$ cat src/rtl/data_memory_interface_pkg.sv
// Shared constants for the data memory interface: RISC-V load/store funct3
// encodings and the access FSM state encoding.
`ifndef XLEN
`define XLEN 32
`endif

package data_memory_interface_pkg;

   localparam logic [2:0] FUNCT3_LB  = 3'b000;
   localparam logic [2:0] FUNCT3_LH  = 3'b001;
   localparam logic [2:0] FUNCT3_LW  = 3'b010;
   localparam logic [2:0] FUNCT3_LBU = 3'b100;
   localparam logic [2:0] FUNCT3_LHU = 3'b101;
   localparam logic [2:0] FUNCT3_SB  = 3'b000;
   localparam logic [2:0] FUNCT3_SH  = 3'b001;
   localparam logic [2:0] FUNCT3_SW  = 3'b010;

   typedef enum logic [1:0] {
      IDLE      = 2'd0,
      REQUEST   = 2'd1,
      WAIT_RESP = 2'd2,
      COMPLETE  = 2'd3
   } memif_state_t;

endpackage

$ cat src/rtl/data_memory_interface_load_store_aligner.sv
// Combinational lane steering for byte/half/word accesses: byte enables,
// replicated store data, load extraction with sign/zero extension, and
// illegal / misaligned classification.
// Optional: MISALIGNED_TRAP_EN enables misaligned detection; without it
// misaligned accesses are steered as if the low address bits were zero
// and o_misaligned is tied low.
module load_store_aligner
   import data_memory_interface_pkg::*;
(
   input  logic        i_write,
   input  logic [2:0]  i_funct3,
   input  logic [1:0]  i_addr,
   input  logic [31:0] i_write_data,
   input  logic [31:0] i_read_word,
   output logic [3:0]  o_byte_enable,
   output logic [31:0] o_lane_write_data,
   output logic [31:0] o_read_data,
   output logic        o_misaligned,
   output logic        o_illegal
);

   logic [7:0]  w_byte;
   logic [15:0] w_half;

   // Legal encodings differ between loads and stores.
   always_comb begin
      o_illegal = 1'b0;
      if (i_write) begin
         o_illegal = i_funct3[2] || (i_funct3[1:0] == 2'b11);
      end else begin
         o_illegal = (i_funct3 == 3'b011) || (i_funct3 == 3'b110) || (i_funct3 == 3'b111);
      end
   end

   // Byte enables and store data by access size; lanes follow the address.
   always_comb begin
      o_byte_enable     = 4'b0000;
      o_lane_write_data = i_write_data;
      if (!o_illegal) begin
         case (i_funct3[1:0])
            2'b00: begin
               o_byte_enable     = 4'b0001 << i_addr;
               o_lane_write_data = {4{i_write_data[7:0]}};
            end
            2'b01: begin
               o_byte_enable     = 4'b0011 << {i_addr[1], 1'b0};
               o_lane_write_data = {2{i_write_data[15:0]}};
            end
            2'b10: begin
               o_byte_enable     = 4'b1111;
               o_lane_write_data = i_write_data;
            end
            default: begin
               o_byte_enable     = 4'b0000;
               o_lane_write_data = i_write_data;
            end
         endcase
      end
   end

   // Pick the addressed byte / halfword out of the raw read word.
   always_comb begin
      w_byte = i_read_word[7:0];
      case (i_addr)
         2'd0:    w_byte = i_read_word[7:0];
         2'd1:    w_byte = i_read_word[15:8];
         2'd2:    w_byte = i_read_word[23:16];
         default: w_byte = i_read_word[31:24];
      endcase
      w_half = i_addr[1] ? i_read_word[31:16] : i_read_word[15:0];
   end

   // Sign or zero extension of the selected load lane.
   always_comb begin
      o_read_data = 32'h0;
      case (i_funct3)
         FUNCT3_LB:  o_read_data = {{24{w_byte[7]}}, w_byte};
         FUNCT3_LBU: o_read_data = {24'h0, w_byte};
         FUNCT3_LH:  o_read_data = {{16{w_half[15]}}, w_half};
         FUNCT3_LHU: o_read_data = {16'h0, w_half};
         FUNCT3_LW:  o_read_data = i_read_word;
         default:    o_read_data = 32'h0;
      endcase
   end

   // Halfwords must be 2-byte aligned, words 4-byte aligned.
   always_comb begin
      o_misaligned = 1'b0;
`ifdef MISALIGNED_TRAP_EN
      if (!o_illegal) begin
         case (i_funct3[1:0])
            2'b01:   o_misaligned = i_addr[0];
            2'b10:   o_misaligned = (i_addr != 2'b00);
            default: o_misaligned = 1'b0;
         endcase
      end
`endif
   end

endmodule

$ cat src/rtl/data_memory_interface.sv
// Data memory interface: turns the core's byte/half/word load/store into a
// single aligned word access over a valid/ready request and a response
// handshake, stalling the core until the access completes or times out.
// Optional: MISALIGNED_TRAP_EN traps misaligned accesses with
// misaligned_error instead of performing them at natural alignment.
//
// state     | meaning
// ----------+-------------------------------------------------------------
// IDLE      | no access; latch a new request when i_req_valid is high
// REQUEST   | o_mem_req_valid high, fields held until i_mem_req_ready
// WAIT_RESP | request accepted, waiting for i_mem_resp_valid or timeout
// COMPLETE  | one-cycle done pulse, result/error flags presented
`ifndef XLEN
`define XLEN 32
`endif

module data_memory_interface
   import data_memory_interface_pkg::*;
#(
   parameter int TIMEOUT_CYCLES = 1023,
   parameter int XLEN           = `XLEN
) (
   input  logic            i_clock,
   input  logic            i_reset,
   input  logic            i_req_valid,
   input  logic            i_req_write,
   input  logic [2:0]      i_req_funct3,
   input  logic [XLEN-1:0] i_req_address,
   input  logic [XLEN-1:0] i_req_write_data,
   output logic [XLEN-1:0] o_read_data,
   output logic            o_stall,
   output logic            o_done,
   output logic            o_bus_error,
   output logic            o_misaligned_error,
   output logic            o_mem_req_valid,
   input  logic            i_mem_req_ready,
   output logic [XLEN-1:0] o_mem_address,
   output logic            o_mem_write_enable,
   output logic [3:0]      o_mem_byte_enable,
   output logic [XLEN-1:0] o_mem_write_data,
   input  logic            i_mem_resp_valid,
   input  logic [XLEN-1:0] i_mem_resp_data
);

   localparam logic [1:0] S_IDLE      = IDLE;
   localparam logic [1:0] S_REQUEST   = REQUEST;
   localparam logic [1:0] S_WAIT_RESP = WAIT_RESP;
   localparam logic [1:0] S_COMPLETE  = COMPLETE;

   // Down-counter reloaded on request acceptance; reaching zero while still
   // waiting means TIMEOUT_CYCLES cycles were spent in WAIT_RESP.
   localparam int              CNT_W      = $clog2(TIMEOUT_CYCLES + 1);
   localparam logic [CNT_W-1:0] TIMER_LOAD = CNT_W'(TIMEOUT_CYCLES - 1);

   logic [1:0]      r_state;
   logic            r_write;
   logic [2:0]      r_funct3;
   logic [XLEN-1:0] r_addr;
   logic [XLEN-1:0] r_wdata;
   logic [CNT_W-1:0] r_timer;
   logic [XLEN-1:0] r_read_data;
   logic            r_bus_error;
`ifdef MISALIGNED_TRAP_EN
   logic            r_misaligned;
`endif

   logic            w_idle;
   logic            w_complete;
   logic            w_bus_active;
   logic            w_al_write;
   logic [2:0]      w_al_funct3;
   logic [1:0]      w_al_addr;
   logic [3:0]      w_byte_enable;
   logic [XLEN-1:0] w_lane_wdata;
   logic [XLEN-1:0] w_load_data;
   logic            w_misaligned;
   logic            w_illegal;

   assign w_idle       = (r_state == S_IDLE);
   assign w_complete   = (r_state == S_COMPLETE);
   assign w_bus_active = (r_state == S_REQUEST) || (r_state == S_WAIT_RESP);

   // In IDLE the aligner classifies the live request so illegal/misaligned
   // accesses can skip the bus; afterwards it works on the latched fields.
   assign w_al_write  = w_idle ? i_req_write       : r_write;
   assign w_al_funct3 = w_idle ? i_req_funct3      : r_funct3;
   assign w_al_addr   = w_idle ? i_req_address[1:0] : r_addr[1:0];

   load_store_aligner u_aligner (
      .i_write           (w_al_write),
      .i_funct3          (w_al_funct3),
      .i_addr            (w_al_addr),
      .i_write_data      (r_wdata),
      .i_read_word       (i_mem_resp_data),
      .o_byte_enable     (w_byte_enable),
      .o_lane_write_data (w_lane_wdata),
      .o_read_data       (w_load_data),
      .o_misaligned      (w_misaligned),
      .o_illegal         (w_illegal)
   );

   // Access FSM, request latch, timeout counter and result capture.
   always_ff @(posedge i_clock) begin
      if (!i_reset) begin
         r_state     <= S_IDLE;
         r_write     <= 1'b0;
         r_funct3    <= 3'b000;
         r_addr      <= '0;
         r_wdata     <= '0;
         r_timer     <= '0;
         r_read_data <= '0;
         r_bus_error <= 1'b0;
`ifdef MISALIGNED_TRAP_EN
         r_misaligned <= 1'b0;
`endif
      end else begin
         case (r_state)
            S_IDLE: begin
               r_timer     <= '0;
               r_read_data <= '0;
               r_bus_error <= 1'b0;
`ifdef MISALIGNED_TRAP_EN
               r_misaligned <= 1'b0;
`endif
               if (i_req_valid) begin
                  r_write  <= i_req_write;
                  r_funct3 <= i_req_funct3;
                  r_addr   <= i_req_address;
                  r_wdata  <= i_req_write_data;
                  if (w_illegal) begin
                     r_bus_error <= 1'b1;
                     r_state     <= S_COMPLETE;
                  end else if (w_misaligned) begin
`ifdef MISALIGNED_TRAP_EN
                     r_misaligned <= 1'b1;
`endif
                     r_state <= S_COMPLETE;
                  end else begin
                     r_state <= S_REQUEST;
                  end
               end
            end
            S_REQUEST: begin
               if (i_mem_req_ready) begin
                  r_timer <= TIMER_LOAD;
                  r_state <= S_WAIT_RESP;
               end
            end
            S_WAIT_RESP: begin
               if (i_mem_resp_valid) begin
                  r_read_data <= r_write ? '0 : w_load_data;
                  r_state     <= S_COMPLETE;
               end else if (r_timer == '0) begin
                  r_read_data <= '0;
                  r_bus_error <= 1'b1;
                  r_state     <= S_COMPLETE;
               end else begin
                  r_timer <= r_timer - 1'b1;
               end
            end
            S_COMPLETE: begin
               r_state <= S_IDLE;
            end
            default: begin
               r_state <= S_IDLE;
            end
         endcase
      end
   end

   assign o_stall     = i_req_valid && !w_complete;
   assign o_done      = w_complete;
   assign o_read_data = w_complete ? r_read_data : '0;
   assign o_bus_error = w_complete && r_bus_error;
`ifdef MISALIGNED_TRAP_EN
   assign o_misaligned_error = w_complete && r_misaligned;
`else
   assign o_misaligned_error = 1'b0;
`endif

   // Bus fields come from the latched request and are quiet outside an access.
   assign o_mem_req_valid    = (r_state == S_REQUEST);
   assign o_mem_address      = w_bus_active ? {r_addr[XLEN-1:2], 2'b00} : '0;
   assign o_mem_write_enable = w_bus_active && r_write;
   assign o_mem_byte_enable  = w_bus_active ? w_byte_enable : 4'b0000;
   assign o_mem_write_data   = w_bus_active ? w_lane_wdata : '0;

endmodule

$ cat config.mk
export PLATFORM = asap7
export DESIGN_NAME = data_memory_interface
export DESIGN_NICKNAME = d
export VERILOG_FILES = /design/src/rtl/data_memory_interface_pkg.sv /design/src/rtl/data_memory_interface_load_store_aligner.sv /design/src/rtl/data_memory_interface.sv
export SDC_FILE = /design/constraint.sdc
export NUM_CORES = 1
export LEC_CHECK = 0
export BUFFER_PORTS_ARGS = -buffer_cell BUFx2_ASAP7_75t_R
export CELL_PAD_IN_SITES_DETAIL_PLACEMENT = 1
export CELL_PAD_IN_SITES_GLOBAL_PLACEMENT = 2
export CORE_MARGIN = 1
export CORE_UTILIZATION = 36
export CORNER = TC
export CTS_CLUSTER_DIAMETER = 50
export DETAILED_ROUTE_END_ITERATION = 12
export GPL_TIMING_DRIVEN = 0
export PLACE_DENSITY_LB_ADDON = 0.1
export SKIP_CTS_REPAIR_TIMING = 1
export SYNTH_ARGS = -nofsm -noshare
export SYNTH_HDL_FRONTEND = slang
export SYNTH_SLANG_ARGS = --single-unit
$ cat constraint.sdc
# times in ps, capacitances in fF
create_clock -name i_clock -period 530 [get_ports i_clock]
set_clock_uncertainty 5 [all_clocks]
set_input_delay 26.5 -clock i_clock [delete_from_list [all_inputs] [get_ports i_clock]]
set_output_delay 26.5 -clock i_clock [all_outputs]
set_load 1 [all_outputs]
==> flow_summary.toml, run 1 <==
[sta]
grt_setup_unrepaired = "false"
slew_headroom = 0.7238
fin_setup_tns_ps = 0
finalMaxSlewViolations = 0
max_freq_mhz = 2108
worst_pin_slew_ps = 88.37
fin_crit_ps = 474.4
hold_viol = 18
setup_slack_ps = 55.60
hold_slack_ps = -14.74
period_share = 0.8951
setup_viol = 0

[floorplanning]
die_width_um = 18.42
fp.dieArea_um2 = 339.4
pin_count = 211
core-area_um2 = 265.1
rows = 60
start_util = 0.3664
die_height_um = 18.42

[clock_tree]
cts_max_level = 4
cts_tree = "done"
clkTransAtPathRegs_ps = 15
clk_latency_ps = 84
cts_root_buf = "BUFx4"
cts_buffers = 17
cts.sinks = 113
cts.path.max_buffers = 2

[critical_path]
cp.required_ps = 499
worstRegToRegCells = 10
r2r_slack_ps = 180
crit_buf_inv = 6
arrival_ps = 443
r2r-start = "r_state[1]"
critical_path.most_common_cell = "BUFx2"
path_cells = "BUFx6f > BUFx2 > INVx1 > NAND2x1 > AND2x2 > BUFx3 > BUFx2 > NOR2x1 > BUFx2"
slowest_stage = "DFFHQNx1"
cp-end-kind = "primary output"
crit_type = "flip-flop to primary output"
crit_path_start_kind = "flip-flop"
path_delay_family = "buffers and inverters"
rr_endpoint = "r_read_data[6]"
cp_max_fo = 10
critical_path.max_stage_delay_ps = 54

[power_and_ir_drop]
power.density_mw_per_mm2 = 10530
peakVddDrop_uv = 3933
leakage_nw = 125.3

[yosys]
synth_warnings = 1
ys_seq_elements = 113
netlist_area_um2 = 97.12
yosysSeqAreaShare = 0.3393
syn_inst = 771
yosysUniqueCellTypes = 35
synth-main-ff-cell = "DFFHQNx1"
syn_area_per_cell_um2 = 0.1260
async_reset_ff_frac = 0

[grt]
grt.overflow.total = 0
grt_usage = 0.1017
grtUsagem3 = 0.1896
grt_pass1_vias = 7753
m4_usage = 0.04403
grt_pass1_wl_mm = 4.342
use_m2 = 0.2359
grt_max_degree = 17
busiest_layer = "M2"

[worst_hold_path]
hold_path.class = "input pin to flip-flop"
hp-start = "i_mem_resp_data[28]"
hold_end = "r_read_data[12]"
holdPathStages = 3

[drt]
wire_per_inst_um = 2.375
routed_wl_mm = 3.230
detail_route.iter0.violations = 160
num_vias = 9536
first_pass_iters = 4
ant_nets = 0
drc = 0
viasPerCell = 7.012

[cells_and_area]
antenna_cells = 0
final_cell_count_no_fill = 1360
most-common-layout-cells = "BUFx2 (482), DFFHQNx1 (113), OA211x2 (106)"
fillers = 2008
syn2layout_area_growth_pct = 42.22
nNetsFinal = 1332
final_common_cell = "BUFx2"
layout-drive-gt1-share = 0.5863

[placement]
gp_congestion = 0.5551
placed_cells = 1099
dp_slack_ps = 146.7
hpwl_mm = 2.271
io_buffer_count = 206

[flow_run]
maxCapViolations = 0

[run_status]
outcome = "finished with violations"
violations = "hold timing"
worst min-delay path, cell delays in order:
cell and delay, ps:
BUFx2 16, AO222x2 25, AO32x1 19
metrics by stage:
| step | power [mW] | hold slack [ps] | area (um2) | utilization |
|---|---|---|---|---|
| 2_1_floorplan | 0.9462 | 37.43 | 97.20 | - |
| 4_1_cts | 1.391 | -34.12 | 121.4 | 0.4581 |
| 3_5_place_dp | 1.080 | 49.53 | 115.7 | 0.4366 |
| 5_1_grt | 1.503 | -18.03 | 138.1 | 0.5211 |
| 3_3_place_gp | 1.081 | 49.38 | 115.7 | 0.4366 |
| 6_report | 1.454 | -14.74 | 138.1 | 0.5211 |
routing by layer:
layer  vias to the layer above  wire length, um
M1                        3657                -
M2                        5207             1300
M3                         513             1535
M4                         157              257
M5                           2              136
M6                           0                0
M7                           -                0
worst max path at each step:
stage / slack [ps] / cells past startpoint / from / endpoint
3_5_place_dp: 147 / 9 / r_state[0] / o_mem_address[30]
2_1_floorplan: 208 / 9 / r_state[1] / o_mem_write_data[24]
3_3_place_gp: 144 / 9 / r_state[0] / o_mem_address[30]
5_1_grt: 35 / 9 / r_state[0] / o_mem_address[30]
4_1_cts: 55 / 9 / r_state[0] / o_mem_address[30]
6_report: 56 / 9 / r_state[0] / o_mem_address[30]
sequential cells by signal (all words and copies together) (netlist names):
signal       count
r_wdata         32
r_addr          32
r_write          1
r_timer         10
r_bus_error      1
r_read_data     32
r_state          2
r_funct3         3
logic make-up (layout without fill, tap and decap cells):
group	after synthesis	after routing	synth area share
simple gates	264	264	0.2437
flops	113	113	0.3393
other cells	1	3	0.0004504
compound gates	260	260	0.3279
buf+inv	133	600	0.08873
power breakdown:
| group | switching [mW] | internal, mW |
|---|---|---|
| Combinational | 0.393 | 0.370 |
| Clock | 0.130 | 0.185 |
| Sequential | 0.0419 | 0.335 |
cells in the mapped netlist (all sizes together) (2+ instances only):
library cell	n	area (um2)
AO21	25	2.187
BUF	67	5.730
OA22	8	1.166
OA211	106	12.36
OR2	5	0.4374
AO22	2	0.2770
OAI22	30	4.374
AND3	23	2.012
AND4	4	0.4082
AOI221	2	0.4082
AO222	8	1.400
AOI21	3	0.3499
NOR2	81	7.086
OAI21	25	2.916
INV	66	2.887
OA222	7	1.225
OR3	25	2.187
AO32	12	1.400
OA21	21	2.143
DFFHQN	113	32.95
AO221	8	1.166
AOI22	2	0.2916
NAND2	91	8.136
AND2	33	2.945
final cells by class:
cell class,count,area (um2),share of cell area
inverter,66,2.887,0.02090
buffer,67,5.730,0.04149
timing repair buffer,435,31.71,0.2296
clock buffer,20,4.359,0.03156
tie,3,0.1312,0.0009501
sequential,113,32.95,0.2386
multi-input combinational,524,55.51,0.4019
tap,120,3.499,0.02534
clock inverter,12,1.341,0.009712
Note: power is estimated with default switching activity, not from simulation.
==> inputs of run 2 (changes only) <==
--- a/config.mk
+++ b/config.mk
@@ -18,4 +18,6 @@
 export SKIP_CTS_REPAIR_TIMING = 1
 export SYNTH_ARGS = -nofsm -noshare
 export SYNTH_HDL_FRONTEND = slang
+export SYNTH_HIERARCHICAL = 1
+export SYNTH_MINIMUM_KEEP_SIZE = 0
 export SYNTH_SLANG_ARGS = --single-unit
==> run 2 against run 1 <==
Effect of this change: the run now ends clean; combinational power up 11%; first-iteration DRC count rose by 11%; maximum frequency decreased by 5.3%; non-clock buffer count down 7; wire length is 9.7% lower; clock power fell by 3%; setup slack lost 26 ps; largest cell class unchanged; count of clock-buffer cells in the layout fell by 2; critical endpoint is now o_mem_write_data[14].
==> flow_summary.toml, run 2 <==
[clock_tree]
cts_root_buf = "BUFx4"
cts_tree = "done"
cts_max_level = 4
clkTransAtPathRegs_ps = 16
cts_buffers = 17
cts.sinks = 113
clk_latency_ps = 85
cts.path.max_buffers = 2

[sta]
fin_crit_ps = 500.9
setup_slack_ps = 29.14
period_share = 0.9450
hold_slack_ps = 2.875
grt_setup_unrepaired = "false"
hold_viol = 0
finalMaxSlewViolations = 0
worst_pin_slew_ps = 79.10
setup_viol = 0
slew_headroom = 0.7528
max_freq_mhz = 1997
fin_setup_tns_ps = 0

[drt]
viasPerCell = 6.342
routed_wl_mm = 2.916
num_vias = 8739
detail_route.iter0.violations = 178
drc = 0
ant_nets = 0
first_pass_iters = 4
wire_per_inst_um = 2.116

[cells_and_area]
nNetsFinal = 1350
most-common-layout-cells = "BUFx2 (485), AND2x2 (127), DFFHQNx1 (113)"
antenna_cells = 0
fillers = 2038
top_regs = "r_addr: 32 flops, r_read_data: 32 flops, r_wdata: 32 flops"
layout-drive-gt1-share = 0.6558
fin_area_um2 = 137.6
final_common_cell = "BUFx2"
multi_input_area_um2 = 55.45
ff_latch_area_um2 = 32.95
syn2layout_area_growth_pct = 41.30
final_util = 0.5173

[yosys]
synth_most_common_cell = "AND2x2"
synth_top_cell_by_area = "DFFHQNx1"
syn_inst = 808
ys_seq_elements = 113
synth_common_cells = "AND2x2 (127), DFFHQNx1 (113), NOR2x1 (101)"
async_reset_ff_frac = 0
synth_top_area_share = 0.3384
syn_area_per_cell_um2 = 0.1205
synth_warnings = 33
synth_area_leaders = "DFFHQNx1 (34%), AND2x2 (11%), OA211x2 (11%)"
yosysUniqueCellTypes = 30
yosysSeqAreaShare = 0.3384
netlist_area_um2 = 97.37
synth-main-ff-cell = "DFFHQNx1"

[flow_run]
maxCapViolations = 0

[floorplanning]
rows = 60
die_height_um = 18.45
pin_count = 211
fp.dieArea_um2 = 340.2
start_util = 0.3661
die_width_um = 18.45
core-area_um2 = 265.9

[critical_path]
cp-end-kind = "primary output"
crit_path_start_kind = "flip-flop"
crit_type = "flip-flop to primary output"
cp.required_ps = 499
cp_max_fo = 10
arrival_ps = 469

[grt]
grt.overflow.total = 0
grt_pass1_wl_mm = 4.044
grt_usage = 0.09389
grt_pass1_vias = 7677
grt_max_degree = 17

[placement]
io_buffer_count = 206
placed_area_um2 = 116.0
gp_congestion = 0.5576
hpwl_mm = 2.052
dp_slack_ps = 94.73

[power_and_ir_drop]
power.density_mw_per_mm2 = 11260
peakVddDrop_uv = 3726
leakage_nw = 130.6

[run_status]
outcome = "finished, final reports clean"

[worst_hold_path]
hold_path.class = "input pin to flip-flop"
-- run 2: routing by layer --
metal,GRT usage,wire (um)
M2,0.2105,1168
M3,0.1742,1386
M4,0.03867,225
M5,0.03982,135
M6,0,0
M7,0,0
-- run 2: path summary, 6_finish.rpt --
kind / end / slack, ps / from / depth (start not counted)
worst max-delay path: o_mem_write_data[14] / 29 / r_state[1] / 11
worst min register to register: r_read_data[21] / 73 / r_read_data[21] / 2
worst max register to register: r_read_data[28] / 87 / r_state[1] / 10
worst min-delay path: r_addr[24] / 3 / i_req_address[24] / 4
-- run 2: power by group --
group / internal (mW) / total [mW] / switching, mW
clock network: 0.167 / 0.306 / 0.139
logic: 0.441 / 0.847 / 0.406
registers: 0.346 / 0.396 / 0.0495
total: 0.954 / 1.55 / 0.594
-- run 2: stage by stage --
step	std cells	power, mW
3_3_place_gp	1136	1.197
3_5_place_dp	1136	1.197
5_1_grt	1378	1.606
4_1_cts	1168	1.500
2_1_floorplan	810	1.055
6_report	1378	1.548
-- run 2: worst max-delay path: stages (launching register included) --
cell and delay (ps):
DFFHQNx1 72, NAND2x1 54, BUFx2 49, NAND2x1 13
OA21x2 20, BUFx6f 21, AOI21x1 31, BUFx2 40
AND2x2 26, AO21x1 16, AND2x2 20, BUFx2 19
-- run 2: cell type report --
type / count / share of cell area
clock buffer: 18 / 0.02766
inverter: 49 / 0.01568
tie: 4 / 0.001272
sequential: 113 / 0.2395
multi-input combinational: 565 / 0.4030
buffer: 79 / 0.04886
tap: 120 / 0.02543
timing repair buffer: 416 / 0.2204
clock inverter: 14 / 0.01812
-- run 2: cell families after synthesis --
| logic type | Yosys count | synth area share |
|---|---|---|
| flip-flops | 113 | 0.3384 |
| buffers and inverters | 128 | 0.09119 |
| AND/OR/NAND/NOR | 341 | 0.3095 |
| XOR/XNOR | 4 | 0.006589 |
| AO/OA/AOI/OAI | 220 | 0.2534 |
| other | 2 | 0.0008985 |
==> inputs of run 3 (changes only) <==
--- a/config.mk
+++ b/config.mk
@@ -5,11 +5,12 @@
 export SDC_FILE = /design/constraint.sdc
 export NUM_CORES = 1
 export LEC_CHECK = 0
+export ABC_AREA = 1
 export BUFFER_PORTS_ARGS = -buffer_cell BUFx2_ASAP7_75t_R
 export CELL_PAD_IN_SITES_DETAIL_PLACEMENT = 1
 export CELL_PAD_IN_SITES_GLOBAL_PLACEMENT = 2
 export CORE_MARGIN = 1
-export CORE_UTILIZATION = 36
+export CORE_UTILIZATION = 37
 export CORNER = TC
 export CTS_CLUSTER_DIAMETER = 50
 export DETAILED_ROUTE_END_ITERATION = 12
==> run 3 against run 2 <==
Effect of this change: the flow now finishes with violations (hold timing); highest routed layer unchanged; count of clock-buffer cells in the layout up 2; setup slack worse by 5.7 ps; global-route usage down 0.15 points.
==> flow_summary.toml, run 3 <==
[floorplanning]
rows = 64
fp.dieArea_um2 = 381.2
core-area_um2 = 302.3
die_width_um = 19.53
start_util = 0.3759
die_height_um = 19.53
pin_count = 211

[power_and_ir_drop]
peakVddDrop_uv = 2804
p_int_mw = 1.014
switchingPower_mw = 0.7869
power_mw = 1.801
clkPwrFrac = 0.189
leakage_nw = 150.1
switching_share = 0.4370
seqPwrFrac = 0.213
power.density_mw_per_mm2 = 11420
comb_power_share = 0.598

[grt]
grt_usage = 0.09243
grt_max_degree = 17
grt_pass1_vias = 8484
grt_pass1_wl_mm = 4.436
grt.overflow.total = 0

[drt]
first_pass_iters = 3
routed_wl_mm = 3.174
ant_nets = 0
num_vias = 9768
drc = 0
detail_route.iter0.violations = 175
wire_per_inst_um = 1.990
viasPerCell = 6.124

[critical_path]
rr_endpoint = "r_read_data[26]"
crit_type = "flip-flop to primary output"
cp-end-kind = "primary output"
arrival_ps = 475
worstRegToRegCells = 15
cp.required_ps = 499
crit_path_start_kind = "flip-flop"
cp_max_fo = 10
r2r-start = "r_state[0]"
r2r_slack_ps = 72

[sta]
finalMaxSlewViolations = 0
fin_setup_tns_ps = 0
period_share = 0.9558
setup_viol = 0
setup_slack_ps = 23.42
worst_pin_slew_ps = 95.65
hold_slack_ps = -0.09890
hold_viol = 1
slew_headroom = 0.7011
fin_crit_ps = 506.6
max_freq_mhz = 1974
grt_setup_unrepaired = "false"

[yosys]
synth_most_common_cell = "NAND2x1"
synth_top_cell_by_area = "DFFHQNx1"
synth-main-ff-cell = "DFFHQNx1"
synth_top_area_share = 0.2900
async_reset_ff_frac = 0
syn_area_per_cell_um2 = 0.1151
yosysSeqAreaShare = 0.2900
ys_seq_elements = 113
synth_warnings = 33
synth_common_cells = "NAND2x1 (166), INVx1 (145), DFFHQNx1 (113)"
netlist_area_um2 = 113.6
syn_inst = 987
synth_area_leaders = "DFFHQNx1 (29%), NAND2x1 (13%), AOI21x1 (7.2%)"
yosysUniqueCellTypes = 29

[cells_and_area]
final_util = 0.5216
nNetsFinal = 1559
final_common_cell = "BUFx2"
most-common-layout-cells = "BUFx2 (496), NAND2x1 (166), INVx1 (144)"
fin_area_um2 = 157.7
final_cell_count_no_fill = 1595
antenna_cells = 0
fillers = 2345
ff_latch_area_um2 = 32.95
multi_input_area_um2 = 66.83
top_regs = "r_addr: 32 flops, r_read_data: 32 flops, r_wdata: 32 flops"
layout-drive-gt1-share = 0.5317
syn2layout_area_growth_pct = 38.76

[placement]
hpwl_mm = 2.266
io_buffer_count = 206
dp_slack_ps = 47.43
gp_congestion = 0.5422
placed_cells = 1323
placed_area_um2 = 132.5

[clock_tree]
cts.sinks = 113
cts_max_level = 4
clk_latency_ps = 85
cts_tree = "done"
cts_root_buf = "BUFx4"
cts.path.max_buffers = 2
clkTransAtPathRegs_ps = 17
cts_buffers = 17

[worst_hold_path]
hp-start = "i_mem_resp_data[27]"
holdPathStages = 6
hold_end = "r_read_data[27]"
hold_path.class = "input pin to flip-flop"

[run_status]
violations = "hold timing"
outcome = "finished with violations"

[flow_run]
maxCapViolations = 0
==> run 3: cell types whose count changed in the layout (fill, tap and decap cells not counted), sizes merged, moves of 24 or more <==
cell,change
INV,+96
AOI21,+69
NAND2,+92
BUF,+31
OA21,+32
AND2,-46
AO21,-42
OA211,-59
OR3,+36
AOI22,+24
OAI21,+36
==> run 3: layout make-up <==
type / instances / area share
inverters: 150 / 0.04244
clock inverters: 12 / 0.01969
clock buffers: 20 / 0.02820
tie cells: 4 / 0.001110
repair buffers: 446 / 0.2069
flip-flops and latches: 113 / 0.2090
well taps: 128 / 0.02367
multi-input cells: 644 / 0.4239
plain buffers: 78 / 0.04512
==> run 3: cell families (layout without fill, tap and decap cells) <==
logic type	count (synthesis)	after routing	share of synthesized area
compound gates	258	258	0.2580
xor+xnor	4	4	0.005645
buf+inv	228	706	0.1211
flops	113	113	0.2900
other cells	2	4	0.0007698
simple gates	382	382	0.3245
==> run 3: how the worst max path moves through the flow <==
stage | endpoint | start
final | o_mem_byte_enable[2] | r_state[0]
after global routing | o_mem_byte_enable[2] | r_state[0]
after CTS | o_mem_write_data[26] | r_state[0]
after detailed placement | r_read_data[27] | r_state[0]
after global placement | r_read_data[27] | r_state[0]
after floorplan | r_read_data[22] | r_state[0]
==> run 3: critical path, stage by stage (launching register included) <==
cell	delay (ps)
DFFHQNx1	55
BUFx3	35
NAND2x2	24
INVx3	24
NOR2x1	14
AO21x1	25
BUFx3	26
INVx2	15
NOR2x2	29
NAND2x2	25
BUFx4f	31
AND2x2	29
AOI21x1	10
AND2x2	25
BUFx2	20
==> run 3: power by group through the flow <==
stage	logic [mW]	registers, mW	clock network (mW)
6_report	1.08	0.383	0.341
5_1_grt	1.14	0.385	0.354
4_1_cts	1.02	0.383	0.344
3_3_place_gp	1.01	0.391	0
3_5_place_dp	1.01	0.392	0
2_1_floorplan	0.851	0.389	0
==> run 3: layer usage <==
| layer | wire length [um] | vias up | share of wire | global-route usage |
|---|---|---|---|---|
| M5 | 118 | 0 | 0.037 | 0.03273 |
| M2 | 1337 | 5241 | 0.42 | 0.2099 |
| M4 | 203 | 115 | 0.064 | 0.03745 |
| M1 | - | 4039 | - | - |
| M6 | 0 | 0 | 0 | 0 |
| M3 | 1515 | 373 | 0.48 | 0.1731 |
| M7 | 0 | - | 0 | 0 |
